**src/rtl/branch_unit.sv**
```systemverilog
// Branch resolution stage: resolves taken/target for COND/JAL/JALR, registers the
// result into a single output slot, and flags mispredicts with a one-cycle fetch
// redirect followed by a one-cycle flush of the wrong-path instruction.
module branch_unit #(
    parameter int unsigned COUNTER_WIDTH = 32
) (
    input  logic                     clk_i,
    input  logic                     reset_ni,
    // upstream handshake and operands
    input  logic                     in_valid_i,
    output logic                     in_ready_o,
    input  logic [31:0]              pc_i,
    input  logic [31:0]              imm_i,
    input  logic [31:0]              rs1_i,
    input  logic [1:0]               br_kind_i,
    input  logic                     cmp_res_i,
    input  logic                     pred_taken_i,
    input  logic [31:0]              pred_target_i,
    // downstream handshake and result slot
    output logic                     out_valid_o,
    input  logic                     out_ready_i,
    output logic [31:0]              out_pc_o,
    output logic [31:0]              out_link_o,
    output logic                     out_taken_o,
    output logic                     misaligned_o,
    // fetch redirect
    output logic                     redirect_o,
    output logic [31:0]              redirect_pc_o,
    // statistics
    output logic [COUNTER_WIDTH-1:0] branch_count_o,
    output logic [COUNTER_WIDTH-1:0] mispredict_count_o
);

    localparam logic [1:0] KindNone = 2'd0;
    localparam logic [1:0] KindCond = 2'd1;
    localparam logic [1:0] KindJal  = 2'd2;
    localparam logic [1:0] KindJalr = 2'd3;

    typedef enum logic [0:0] {StRun, StFlush} state_e;

    state_e state_q, state_d;

    logic                     out_valid_q, out_valid_d;
    logic [31:0]              out_pc_q, out_pc_d;
    logic [31:0]              out_link_q, out_link_d;
    logic                     out_taken_q, out_taken_d;
    logic                     misaligned_q, misaligned_d;
    logic                     redirect_q, redirect_d;
    logic [31:0]              redirect_pc_q, redirect_pc_d;
    logic [COUNTER_WIDTH-1:0] branch_cnt_q, branch_cnt_d;
    logic [COUNTER_WIDTH-1:0] mispred_cnt_q, mispred_cnt_d;

    logic        taken;
    logic [31:0] target;
    logic [31:0] pc_plus4;
    logic [31:0] actual_next;
    logic [31:0] pred_next;
    logic        mispredict;
    logic        misaligned;
    logic        accept;
    logic        redirect_hit;

    // Resolve the presented instruction: direction, target and prediction check
    always_comb begin
        taken    = 1'b0;
        target   = 32'h0;
        pc_plus4 = pc_i + 32'd4;
        unique case (br_kind_i)
            KindCond: begin
                taken  = cmp_res_i;
                target = pc_i + imm_i;
            end
            KindJal: begin
                taken  = 1'b1;
                target = pc_i + imm_i;
            end
            KindJalr: begin
                taken  = 1'b1;
                target = (rs1_i + imm_i) & 32'hFFFF_FFFE;
            end
            default: begin
                taken  = 1'b0;
                target = 32'h0;
            end
        endcase
        actual_next  = taken ? target : pc_plus4;
        pred_next    = pred_taken_i ? pred_target_i : pc_plus4;
        mispredict   = (actual_next != pred_next);
        misaligned   = taken && (target[1:0] != 2'b00);
        // A misaligned target traps downstream instead of redirecting fetch
        redirect_hit = mispredict && !misaligned;
    end

    // FSM output: during flush the wrong-path instruction is swallowed, so always ready
    always_comb begin
        in_ready_o = 1'b1;
        accept     = 1'b0;
        unique case (state_q)
            StRun: begin
                in_ready_o = !out_valid_q || out_ready_i;
                accept     = in_valid_i && in_ready_o;
            end
            StFlush: begin
                in_ready_o = 1'b1;
                accept     = 1'b0;
            end
            default: begin
                in_ready_o = 1'b1;
                accept     = 1'b0;
            end
        endcase
    end

    // FSM next state: one flush cycle after every redirecting capture
    always_comb begin
        state_d = state_q;
        unique case (state_q)
            StRun:   if (accept && redirect_hit) state_d = StFlush;
            StFlush: state_d = StRun;
            default: state_d = StRun;
        endcase
    end

    // Output slot, redirect and counter next-state
    always_comb begin
        out_valid_d   = out_valid_q;
        out_pc_d      = out_pc_q;
        out_link_d    = out_link_q;
        out_taken_d   = out_taken_q;
        misaligned_d  = misaligned_q;
        redirect_d    = 1'b0;
        redirect_pc_d = redirect_pc_q;
        branch_cnt_d  = branch_cnt_q;
        mispred_cnt_d = mispred_cnt_q;

        if (accept) begin
            out_valid_d  = 1'b1;
            out_pc_d     = pc_i;
            out_link_d   = pc_plus4;
            out_taken_d  = taken;
            misaligned_d = misaligned;
            if (br_kind_i != KindNone) begin
                branch_cnt_d = branch_cnt_q + COUNTER_WIDTH'(1);
            end
            if (redirect_hit) begin
                redirect_d    = 1'b1;
                redirect_pc_d = actual_next;
                mispred_cnt_d = mispred_cnt_q + COUNTER_WIDTH'(1);
            end
        end else if (out_ready_i) begin
            out_valid_d = 1'b0;
        end
    end

    // State and datapath registers with asynchronous clear
    always_ff @(posedge clk_i or negedge reset_ni) begin
        if (!reset_ni) begin
            state_q       <= StRun;
            out_valid_q   <= 1'b0;
            out_pc_q      <= 32'h0;
            out_link_q    <= 32'h0;
            out_taken_q   <= 1'b0;
            misaligned_q  <= 1'b0;
            redirect_q    <= 1'b0;
            redirect_pc_q <= 32'h0;
            branch_cnt_q  <= '0;
            mispred_cnt_q <= '0;
        end else begin
            state_q       <= state_d;
            out_valid_q   <= out_valid_d;
            out_pc_q      <= out_pc_d;
            out_link_q    <= out_link_d;
            out_taken_q   <= out_taken_d;
            misaligned_q  <= misaligned_d;
            redirect_q    <= redirect_d;
            redirect_pc_q <= redirect_pc_d;
            branch_cnt_q  <= branch_cnt_d;
            mispred_cnt_q <= mispred_cnt_d;
        end
    end

    assign out_valid_o        = out_valid_q;
    assign out_pc_o           = out_pc_q;
    assign out_link_o         = out_link_q;
    assign out_taken_o        = out_taken_q;
    assign misaligned_o       = misaligned_q;
    assign redirect_o         = redirect_q;
    assign redirect_pc_o      = redirect_pc_q;
    assign branch_count_o     = branch_cnt_q;
    assign mispredict_count_o = mispred_cnt_q;

endmodule

```
**config.mk**
```make
export PLATFORM = ihp-sg13g2
export DESIGN_NAME = branch_unit
export DESIGN_NICKNAME = d
export VERILOG_FILES = /design/src/rtl/branch_unit.sv
export SDC_FILE = /design/constraint.sdc
export NUM_CORES = 1
export LEC_CHECK = 0
export ABC_AREA = 1
export BUFFER_PORTS_ARGS = -buffer_cell sg13g2_buf_2
export CELL_PAD_IN_SITES_DETAIL_PLACEMENT = 0
export CELL_PAD_IN_SITES_GLOBAL_PLACEMENT = 1
export CORE_ASPECT_RATIO = 1.25
export CORE_MARGIN = 25
export CORE_UTILIZATION = 35
export CTS_CLUSTER_SIZE = 8
export DETAILED_ROUTE_END_ITERATION = 8
export PLACE_DENSITY_LB_ADDON = 0.1
export SLEW_MARGIN = 0
export SYNTH_ARGS = -nofsm -noshare
export SYNTH_HDL_FRONTEND = slang
export SYNTH_SLANG_ARGS = --single-unit
```
**constraint.sdc**
```tcl
create_clock -name clk_i -period 6.45 [get_ports clk_i]
set_input_delay 0.645 -clock clk_i [delete_from_list [all_inputs] [get_ports clk_i]]
set_output_delay 0.645 -clock clk_i [all_outputs]
set_load 0.005 [all_outputs]
```
==> results of run 1 <==
==> critical path, delay by kind of cell <==
kind,cells,cell delay (ns)
simple gates,23,3.14
buf+inv,12,1.11
xor+xnor,1,0.23
compound gates,1,0.11
==> stage by stage <==
step	instances	setup slack, ns
finish	2200	1.38
floorplan	1833	2.54
global placement	2149	0.919
detailed placement	2149	0.901
global route	2200	0.642
CTS	2200	1.21
==> sequential cells by signal, indices dropped and copies added, names as in the netlist <==
register	cells
branch_count_o	32
misaligned_o	1
mispredict_count_o	32
out_link_o	30
out_pc_o	32
out_taken_o	1
out_valid_o	1
redirect_o	1
redirect_pc_o	32
==> logic make-up (layout without fill, tap and decap cells) <==
group                  after synthesis  count (layout)  share of synthesized area (%)
flip-flops                         162             162                           34.2
AO/OA/AOI/OAI                      163             163                           6.49
buffers and inverters              384             751                           15.4
AND/OR/NAND/NOR                   1023            1023                           37.3
XOR/XNOR                            82              82                           5.13
multiplexers                        19              19                           1.49
==> final cells by class <==
| class | instances | area (um2) |
|---|---|---|
| Fill cell | 4355 | 38200 |
| Multi-Input combinational cell | 1287 | 11700 |
| Sequential cell | 162 | 7940 |
| Timing Repair Buffer | 393 | 3400 |
| Clock buffer | 49 | 2220 |
| Inverter | 307 | 1740 |
| Clock inverter | 2 | 10.9 |
==> worst min-delay path by stage <==
| stage | end | startpoint | slack, ns | depth (start not counted) |
|---|---|---|---|---|
| 2_1_floorplan | branch_count_o[31] | branch_count_o[31] | 0.26 | 1 |
| 3_3_place_gp | branch_count_o[31] | branch_count_o[31] | 0.27 | 1 |
| 3_5_place_dp | branch_count_o[31] | branch_count_o[31] | 0.27 | 1 |
| 4_1_cts | branch_count_o[31] | branch_count_o[31] | 0.28 | 1 |
| 5_1_grt | branch_count_o[31] | branch_count_o[31] | 0.29 | 1 |
| 6_report | branch_count_o[31] | branch_count_o[31] | 0.28 | 1 |
==> metal layers <==
metal | global-route usage, % | up-vias
Metal1 | - | 6500
Metal2 | 21.1 | 5351
Metal5 | 0 | -
Metal3 | 14.1 | 95
Metal4 | 0 | 0
==> power groups by stage <==
stage               sequential [mW]  combinational (mW)  clock, mW
global route                   1.70               0.724       1.60
floorplan                      1.65               0.389          0
global placement               1.69               0.654          0
detailed placement             1.69               0.656          0
finish                         1.68               0.645       1.53
CTS                            1.69               0.658       1.55
==> placed cells by master, fill, tap and decap left out, drive strengths merged <==
| cell | instances |
|---|---|
| mux2 | 19 |
| o21ai | 64 |
| inv | 309 |
| or2 | 5 |
| a22oi | 7 |
| nor3 | 13 |
| nor4 | 9 |
| a21o | 3 |
| and2 | 4 |
| nand2 | 536 |
| xor2 | 16 |
| nor2 | 165 |
| a21oi | 88 |
| nand3 | 182 |
| a221oi | 1 |
| nand2b | 52 |
| and3 | 2 |
| nor2b | 22 |
| dfrbpq | 162 |
| nand4 | 5 |
| xnor2 | 66 |
| nand3b | 28 |
| buf | 442 |
==> impl_metrics.tcl, run 1 <==
set metrics [dict create \
    status "finished, violations left" \
    violations "fanout limit" \
    r2r_slack_ns 2.75 \
    route.metal4.wl_um 789 \
    hold_ws_ns 0.275 \
    critical_path_arrival_ns 5.24 \
    antenna_cells 0 \
    die_width_um 280 \
    yosysTopAreaCellShare_pct 34.2 \
    post-route-drc-count 0 \
    final.min_clock_period_ns 5.07 \
    dr.first_iter.drc_count 498 \
    htreeDepth 5 \
    cp_slowest_cell "nor4_1" \
    n_tap_cell 0 \
    cts_inserted_buffers 49 \
    post-route-cell-area_um2 27000 \
    fin_crit_sh_pct 78.5 \
    wl_metal3_um 28300 \
    drt-metal2-wl_um 34000 \
    p_per_area_nw_per_um2 143 \
    synth_ff_type "dfrbpq_1" \
    nNetsFinal 2336 \
    syn_inst 1833 \
    worstSetupStartpointType "input port" \
    max_slew_margin_pct 82.8 \
    synth_warnings 1 \
    ioPinCount 301 \
    drive_gt1_share_pct 23.8 \
    reg2reg_depth 59 \
    clock_latency_ns 0.29 \
    core_um2 65200 \
    syn_nets 1969 \
    highest_layer "Metal4" \
    swShare_pct 23.1 \
    post-route-util_pct 41.4 \
    rows 75 \
    hold_violations 0 \
    drv_slew 0 \
    cp.required_ns 6.62 \
    antenna_found_initial 0 \
    root_buffer "buf_16" \
    drt_wl_total_um 63000 \
    routedWlPerCell_um 28.7 \
    finalSetupViolations 0 \
    fmax_mhz 197 \
    grt_pass1_vias 12500 \
    p_leak_nw 2500 \
    dpl.hpwl_um 53500 \
    cts_tree "done" \
    vias_per_cell 5.43 \
    grt.overflow.total 0 \
    track_usage_pct 8.63 \
    skew_ns 0.00686 \
    ys_seq_area_share_pct 34.2 \
    route.vias.total 11900 \
    post-cts-setup-buffers 0 \
    finalSetupTns_ns 0 \
    die_y_um 338 \
    placed_area_um2 24800 \
    p_comb_share_pct 16.7 \
    first_pass_iters 4 \
    crit_end "redirect_pc_o[8]" \
    vdd_drop_max_uv 5470 \
    synth_top_cell_by_area "dfrbpq_1" \
    reg2reg_from "mispredict_count_o[0]" \
    r2r-end "mispredict_count_o[30]" \
    avgSynthCellArea_um2 12.7 \
    min_path_type "flip-flop to flip-flop" \
    end_kind "flip-flop" \
    worstMarginPinSlew_ns 0.432 \
    synth.distinct_cells 37 \
    cpPeakStageDelay_ns 0.38 \
    drv_fanout 1 \
    syn2layout_area_growth_pct 16.3 \
    grt_pass1_wl_um 91300 \
    switchingPower_mw 0.893 \
    rsz0062_at_grt "false" \
    seqPwrFrac_pct 43.5 \
    clk_pin_slew_ns 0.02 \
    critPathMaxFanout 8 \
    grt_max_degree 17 \
    die_area_um2 94800 \
    synth.most_common_cell "nand2_1" \
    ant_nets 0 \
    power.internal_mw 2.96 \
    power.total_mw 3.86 \
    ctsResizeCount 0 \
    gp_congestion 0.550 \
    maxCapViolCount 0 \
    synth_area_um2 23200 \
    start_util_pct 35.6 \
    path_class "input port to flip-flop" \
    clock_sinks 162 \
    synth_common_cells "nand2_1 (415), inv_1 (273), nand3_1 (182), dfrbpq_1 (162), nor2_1 (155)" \
    startpoint "pc_i[2]" \
    power.share.clock_pct 39.8 \
    ys_top_cells_by_area "dfrbpq_1 (34%), nand2_1 (13%), nand3_1 (7.1%)" \
    clock_path_buffers 3 \
    cp_common_cell "inv_1" \
    hold_buffers 0 \
    numPortBuffers 300 \
    ys_seq_elements 162 \
]
Power figures use the tool's default switching activity.
==> run 2: changes to the inputs <==
--- a/config.mk
+++ b/config.mk
@@ -5,7 +5,7 @@
 export SDC_FILE = /design/constraint.sdc
 export NUM_CORES = 1
 export LEC_CHECK = 0
-export ABC_AREA = 1
+export ABC_AREA = 0
 export BUFFER_PORTS_ARGS = -buffer_cell sg13g2_buf_2
 export CELL_PAD_IN_SITES_DETAIL_PLACEMENT = 0
 export CELL_PAD_IN_SITES_GLOBAL_PLACEMENT = 1
==> constraint.sdc (replaced) <==
create_clock -name clk_i -period 4.94 [get_ports clk_i]
set_input_delay 0.494 -clock clk_i [delete_from_list [all_inputs] [get_ports clk_i]]
set_output_delay 0.494 -clock clk_i [all_outputs]
set_load 0.005 [all_outputs]
==> run 2 against run 1 <==
Compared with the run above: critical path depth is 15 lower; synthesized area is 20% higher; total power is 39% higher; sequential power is 31% higher; register-to-register slack worse by 0.90 ns; die area is 17% higher; the run still ends with fanout limit unresolved; count of clock-buffer cells in the layout stayed put.
==> impl_metrics.tcl, run 2 <==
set metrics [dict create \
    maxCapViolCount 0 \
    ys_seq_area_share_pct 28.5 \
    clock_path_buffers 3 \
    mostFrequentLayoutCells "buf_2 (300), buf_1 (165), dfrbpq_1 (162), nand2_1 (159), nor2_1 (158)" \
    synth.distinct_cells 42 \
    rsz0062_at_grt "false" \
    track_usage_pct 10.1 \
    route.vias.total 15300 \
    root_buffer "buf_16" \
    clk_pin_slew_ns 0.02 \
    post-route-drc-count 0 \
    power.total_mw 5.38 \
    drt_wl_total_um 87600 \
    fmax_mhz 248 \
    skew_ns 0.0282 \
    status "finished, violations left" \
    regArea_um2 7940 \
    core_um2 78900 \
    grt.overflow.total 0 \
    finalSetupTns_ns 0 \
    ys_top_cells_by_area "dfrbpq_1 (28%), xnor2_1 (8.0%), mux2_1 (6.4%)" \
    multi_input_area_um2 16900 \
    fin_crit_sh_pct 81.6 \
    routedWlPerCell_um 38.3 \
    yosysTopAreaCellShare_pct 28.5 \
    die_width_um 302 \
    wl_metal3_um 42500 \
    hold_violations 0 \
    post-route-util_pct 39.7 \
    vdd_drop_max_uv 2930 \
    synth_warnings 1 \
    n_tap_cell 0 \
    synth_ff_type "dfrbpq_1" \
    die_y_um 365 \
    critPathMaxFanout 8 \
    hold_ws_ns 0.281 \
    ctsResizeCount 0 \
    grt_pass1_vias 15400 \
    ioPinCount 301 \
    cp.required_ns 5.11 \
    hold_buffers 0 \
    path_class "input port to flip-flop" \
    drt-metal2-wl_um 41900 \
    drv_slew 0 \
    cts_tree "done" \
    violations "fanout limit" \
    finalSetupViolations 0 \
    vias_per_cell 6.69 \
    grt_pass1_wl_um 124000 \
    critical_path_arrival_ns 4.20 \
    synth_top_cell_by_area "dfrbpq_1" \
    final_common_cell "buf_2" \
    clock_latency_ns 0.31 \
    syn_nets 2157 \
    end_kind "flip-flop" \
    numPortBuffers 300 \
    dpl.hpwl_um 74600 \
    syn2layout_area_growth_pct 12.3 \
    clock_sinks 162 \
    max_slew_margin_pct 75.6 \
    setup_ws_ns 0.910 \
    grt_max_degree 17 \
    die_area_um2 110000 \
    ant_nets 0 \
    antenna_found_initial 0 \
    syn_inst 2021 \
    worstSetupStartpointType "input port" \
    htreeDepth 5 \
    dpl.cell_count 2235 \
    placed_area_um2 29100 \
    drive_gt1_share_pct 16.7 \
    nFillCells 5161 \
    dp_slack_ns 0.603 \
    synth_common_cells "dfrbpq_1 (162), nand2_1 (159), nor2_1 (158), xnor2_1 (153), o21ai_1 (137)" \
    first_pass_iters 6 \
    min_path_type "flip-flop to flip-flop" \
    start_util_pct 35.3 \
    route.metal4.wl_um 3130 \
    gp_congestion 0.569 \
    synth_area_um2 27900 \
    p_leak_nw 3130 \
    cts_inserted_buffers 49 \
    p_per_area_nw_per_um2 172 \
    post-route-cell-area_um2 31300 \
    synth.most_common_cell "dfrbpq_1" \
    final.min_clock_period_ns 4.03 \
    final_cells 2286 \
    nNetsFinal 2422 \
    ys_seq_elements 162 \
    rows 83 \
    worstMarginPinSlew_ns 0.613 \
    dr.first_iter.drc_count 907 \
    avgSynthCellArea_um2 13.8 \
    antenna_cells 0 \
    post-cts-setup-buffers 0 \
    drv_fanout 1 \
]
## run 2: changes by cell type after synthesis, moves of 53 or more
cell,change
nand4_1,+53
xnor2_1,+87
inv_1,-227
buf_2,+64
nand2_1,-256
buf_1,+114
nand2_2,-118
mux2_1,+81
o21ai_1,+73
nand3_1,-86
and2_1,+53
## run 2: cell families after synthesis
group	synth area share, %
compound gates	15.0
simple gates	27.9
buf+inv	10.7
xor+xnor	11.4
flops	28.5
mux	6.58
## run 2: path summary, 6_finish.rpt
path                       cells after the start  slack [ns]                endpoint              startpoint
max                                           22        0.91  mispredict_count_o[14]                imm_i[1]
max reg2reg                                   15        1.85      branch_count_o[31]              redirect_o
min reg2reg                                    1        0.28  mispredict_count_o[31]  mispredict_count_o[31]
min                                            1        0.28  mispredict_count_o[31]  mispredict_count_o[31]
min in group asynchronous                      1        0.47           out_link_o[4]                reset_ni
max in group asynchronous                      6        3.26       redirect_pc_o[20]                reset_ni
## run 2: report_power, final
group / internal, mW / total [mW] / switching (mW)
Sequential: 2.09 / 2.20 / 0.104
Clock: 1.44 / 1.98 / 0.544
Combinational: 0.516 / 1.19 / 0.677
## run 2: final cells by class
type / instances / area share (%)
Multi-Input combinational cell: 1561 / 54.1
Sequential cell: 162 / 25.4
Timing Repair Buffer: 465 / 12.5
Clock buffer: 49 / 7.10
Inverter: 47 / 0.858
Clock inverter: 2 / 0.0348
## run 2: metal layers
layer	vias to the layer above	GRT usage [%]	share of wire, %
Metal1	7645	-	-
Metal2	7265	23.0	48
Metal3	389	17.7	48
Metal4	4	0.363	3.6
Metal5	-	0	0.051
## run 2: worst max-delay path, cell delays in order
cell and delay, ns:
buf_2 0.07, buf_1 0.17, a22oi_1 0.20, o21ai_1 0.32, nand2_1 0.14, a221oi_1 0.46
buf_1 0.25, o21ai_1 0.19, nand3_1 0.07, nand3_1 0.11, xnor2_1 0.15, a221oi_1 0.38
xnor2_1 0.17, nand4_1 0.15, a21oi_1 0.12, nand2_2 0.10, nand2b_2 0.13, inv_8 0.05
buf_1 0.14, buf_1 0.17, nand4_1 0.09, xnor2_1 0.09
==> run 3: changes to the inputs <==
==> constraint.sdc (replaced) <==
create_clock -name clk_i -period 3.25 [get_ports clk_i]
set_input_delay 0.325 -clock clk_i [delete_from_list [all_inputs] [get_ports clk_i]]
set_output_delay 0.325 -clock clk_i [all_outputs]
set_load 0.005 [all_outputs]
==> run 3 against run 2 <==
Compared with the run above: the run still ends with fanout limit unresolved; sequential cell count is the same; largest cell class unchanged; clock skew fell by 0.012 ns; critical path type unchanged; critical endpoint is now redirect_pc_o[19]; worst hold slack worse by 0.060 ns; highest routed layer unchanged.
==> impl_metrics.tcl, run 3 (synthesized netlist as in run 2, its figures left out) <==
set metrics [dict create \
    mostFrequentLayoutCells "buf_2 (362), buf_1 (328), dfrbpq_1 (162), nand2_1 (159), nor2_1 (158)" \
    reg2reg_depth 15 \
    route.vias.total 15900 \
    cts_inserted_buffers 49 \
    crit_end "redirect_pc_o[19]" \
    ioPinCount 301 \
    grtUsagemetal4_pct 0.445 \
    clock_path_buffers 3 \
    antenna_cells 0 \
    skew_ns 0.0160 \
    grt.metal2_usage_pct 23.0 \
    final_common_cell "buf_2" \
    core_um2 78900 \
    global_route.peak_usage_layer "Metal2" \
    drt_wl_total_um 88400 \
    start_util_pct 35.3 \
    final.min_clock_period_ns 3.04 \
    clk_pin_slew_ns 0.02 \
    max_slew_margin_pct 86.2 \
    ant_nets 0 \
    clock_latency_ns 0.31 \
    setup_ws_ns 0.214 \
    gp_congestion 0.566 \
    end_kind "flip-flop" \
    route.metal4.wl_um 3040 \
    antenna_found_initial 0 \
    routedWlPerCell_um 34.8 \
    n_tap_cell 0 \
    vias_per_cell 6.25 \
    p_per_area_nw_per_um2 247 \
    fin_crit_sh_pct 93.4 \
    root_buffer "buf_16" \
    hp-start "in_valid_i" \
    worstSetupStartpointType "input port" \
    post-route-drc-count 0 \
    critPathMaxFanout 7 \
    nNetsFinal 2679 \
    critical_path_arrival_ns 3.20 \
    r2r-end "branch_count_o[30]" \
    first_pass_iters 5 \
    clock_sinks 162 \
    path_class "input port to flip-flop" \
    finalSetupViolations 0 \
    grt_pass1_wl_um 126000 \
    grtUsagemetal3_pct 18.0 \
    rows 83 \
    grt_max_degree 17 \
    numPortBuffers 300 \
    reg2reg_from "redirect_o" \
    violations "fanout limit" \
    worstMarginPinSlew_ns 0.346 \
    cts_tree "done" \
    htreeDepth 5 \
    dp_slack_ns -0.236 \
    drive_gt1_share_pct 19.0 \
    p_leak_nw 3010 \
    grt_pass1_vias 16300 \
    min_path_type "input port to flip-flop" \
    r2r_slack_ns 0.23 \
    cp.required_ns 3.41 \
    hold_violations 0 \
    maxCapViolCount 0 \
    startpoint "rs1_i[9]" \
    die_area_um2 110000 \
    fmax_mhz 329 \
    dpl.hpwl_um 76100 \
    post-route-util_pct 42.6 \
    wl_metal3_um 43000 \
    drt-metal2-wl_um 42400 \
    status "finished, violations left" \
    die_width_um 302 \
    vdd_drop_max_uv 7410 \
    drv_fanout 1 \
    syn2layout_area_growth_pct 20.8 \
    dr.first_iter.drc_count 938 \
    track_usage_pct 10.2 \
    grt.overflow.total 0 \
    die_y_um 365 \
    drv_slew 0 \
]
run 3: how the worst min path moves through the flow:
| stage | to | slack [ns] | cells after the start |
|---|---|---|---|
| 3_3_place_gp | branch_count_o[31] | 0.27 | 1 |
| 4_1_cts | out_valid_o | 0.18 | 3 |
| 2_1_floorplan | branch_count_o[31] | 0.27 | 1 |
| 6_report | out_valid_o | 0.22 | 3 |
| 3_5_place_dp | mispredict_count_o[31] | 0.27 | 1 |
| 5_1_grt | out_pc_o[0] | 0.17 | 2 |
run 3: layout make-up:
cell class / count / area, um2
timing repair buffer: 722 / 6220
clock buffer: 49 / 2220
sequential: 162 / 7940
clock inverter: 2 / 10.9
inverter: 47 / 269
multi-input combinational: 1561 / 17000
fill: 5011 / 45300
run 3: worst max-delay path, stage by stage:
cell and delay (ns):
buf_2 0.06, xor2_1 0.18, nand4_1 0.16, buf_4 0.12
nor4_2 0.14, buf_2 0.12, a21oi_2 0.04, a21o_1 0.19
mux2_1 0.17, nor4_2 0.12, buf_2 0.14, mux2_1 0.19
a221oi_1 0.19, and4_1 0.20, nand4_1 0.15, nor4_2 0.18
nand2_2 0.09, nand2b_2 0.08, inv_8 0.04, buf_2 0.16
mux2_1 0.17
run 3: where the power goes:
part	internal (mW)	switching [mW]
registers	3.18	0.160
logic	0.901	1.06
clock network	2.18	0.818
total	6.27	2.04
run 3: timing repair:
item                       in CTS  in global routing
setup buffers                   0                 12
setup endpoints to repair       0                 63
hold buffers                    0                  0
resized for setup               0                  9
run 3: metal layers:
layer   vias up  part of all wire, %
Metal1     8163                    -
Metal2     7398                   48
Metal3      322                   49
Metal4        2                  3.4
Metal5        -               0.0057
run 3: per-stage QoR:
step / power, mW / TNS, ns / hold slack [ns] / instance area (um2) / cells
after floorplan: 4.43 / 0 / 0.268 / 27900 / 2021
after global placement: 5.31 / -11.11 / 0.275 / 31300 / 2480
after detailed placement: 5.32 / -12.52 / 0.270 / 31300 / 2480
after CTS: 8.35 / 0 / 0.180 / 33500 / 2531
after global routing: 8.67 / -0.0607 / 0.172 / 33600 / 2543
final: 8.31 / 0 / 0.221 / 33600 / 2543
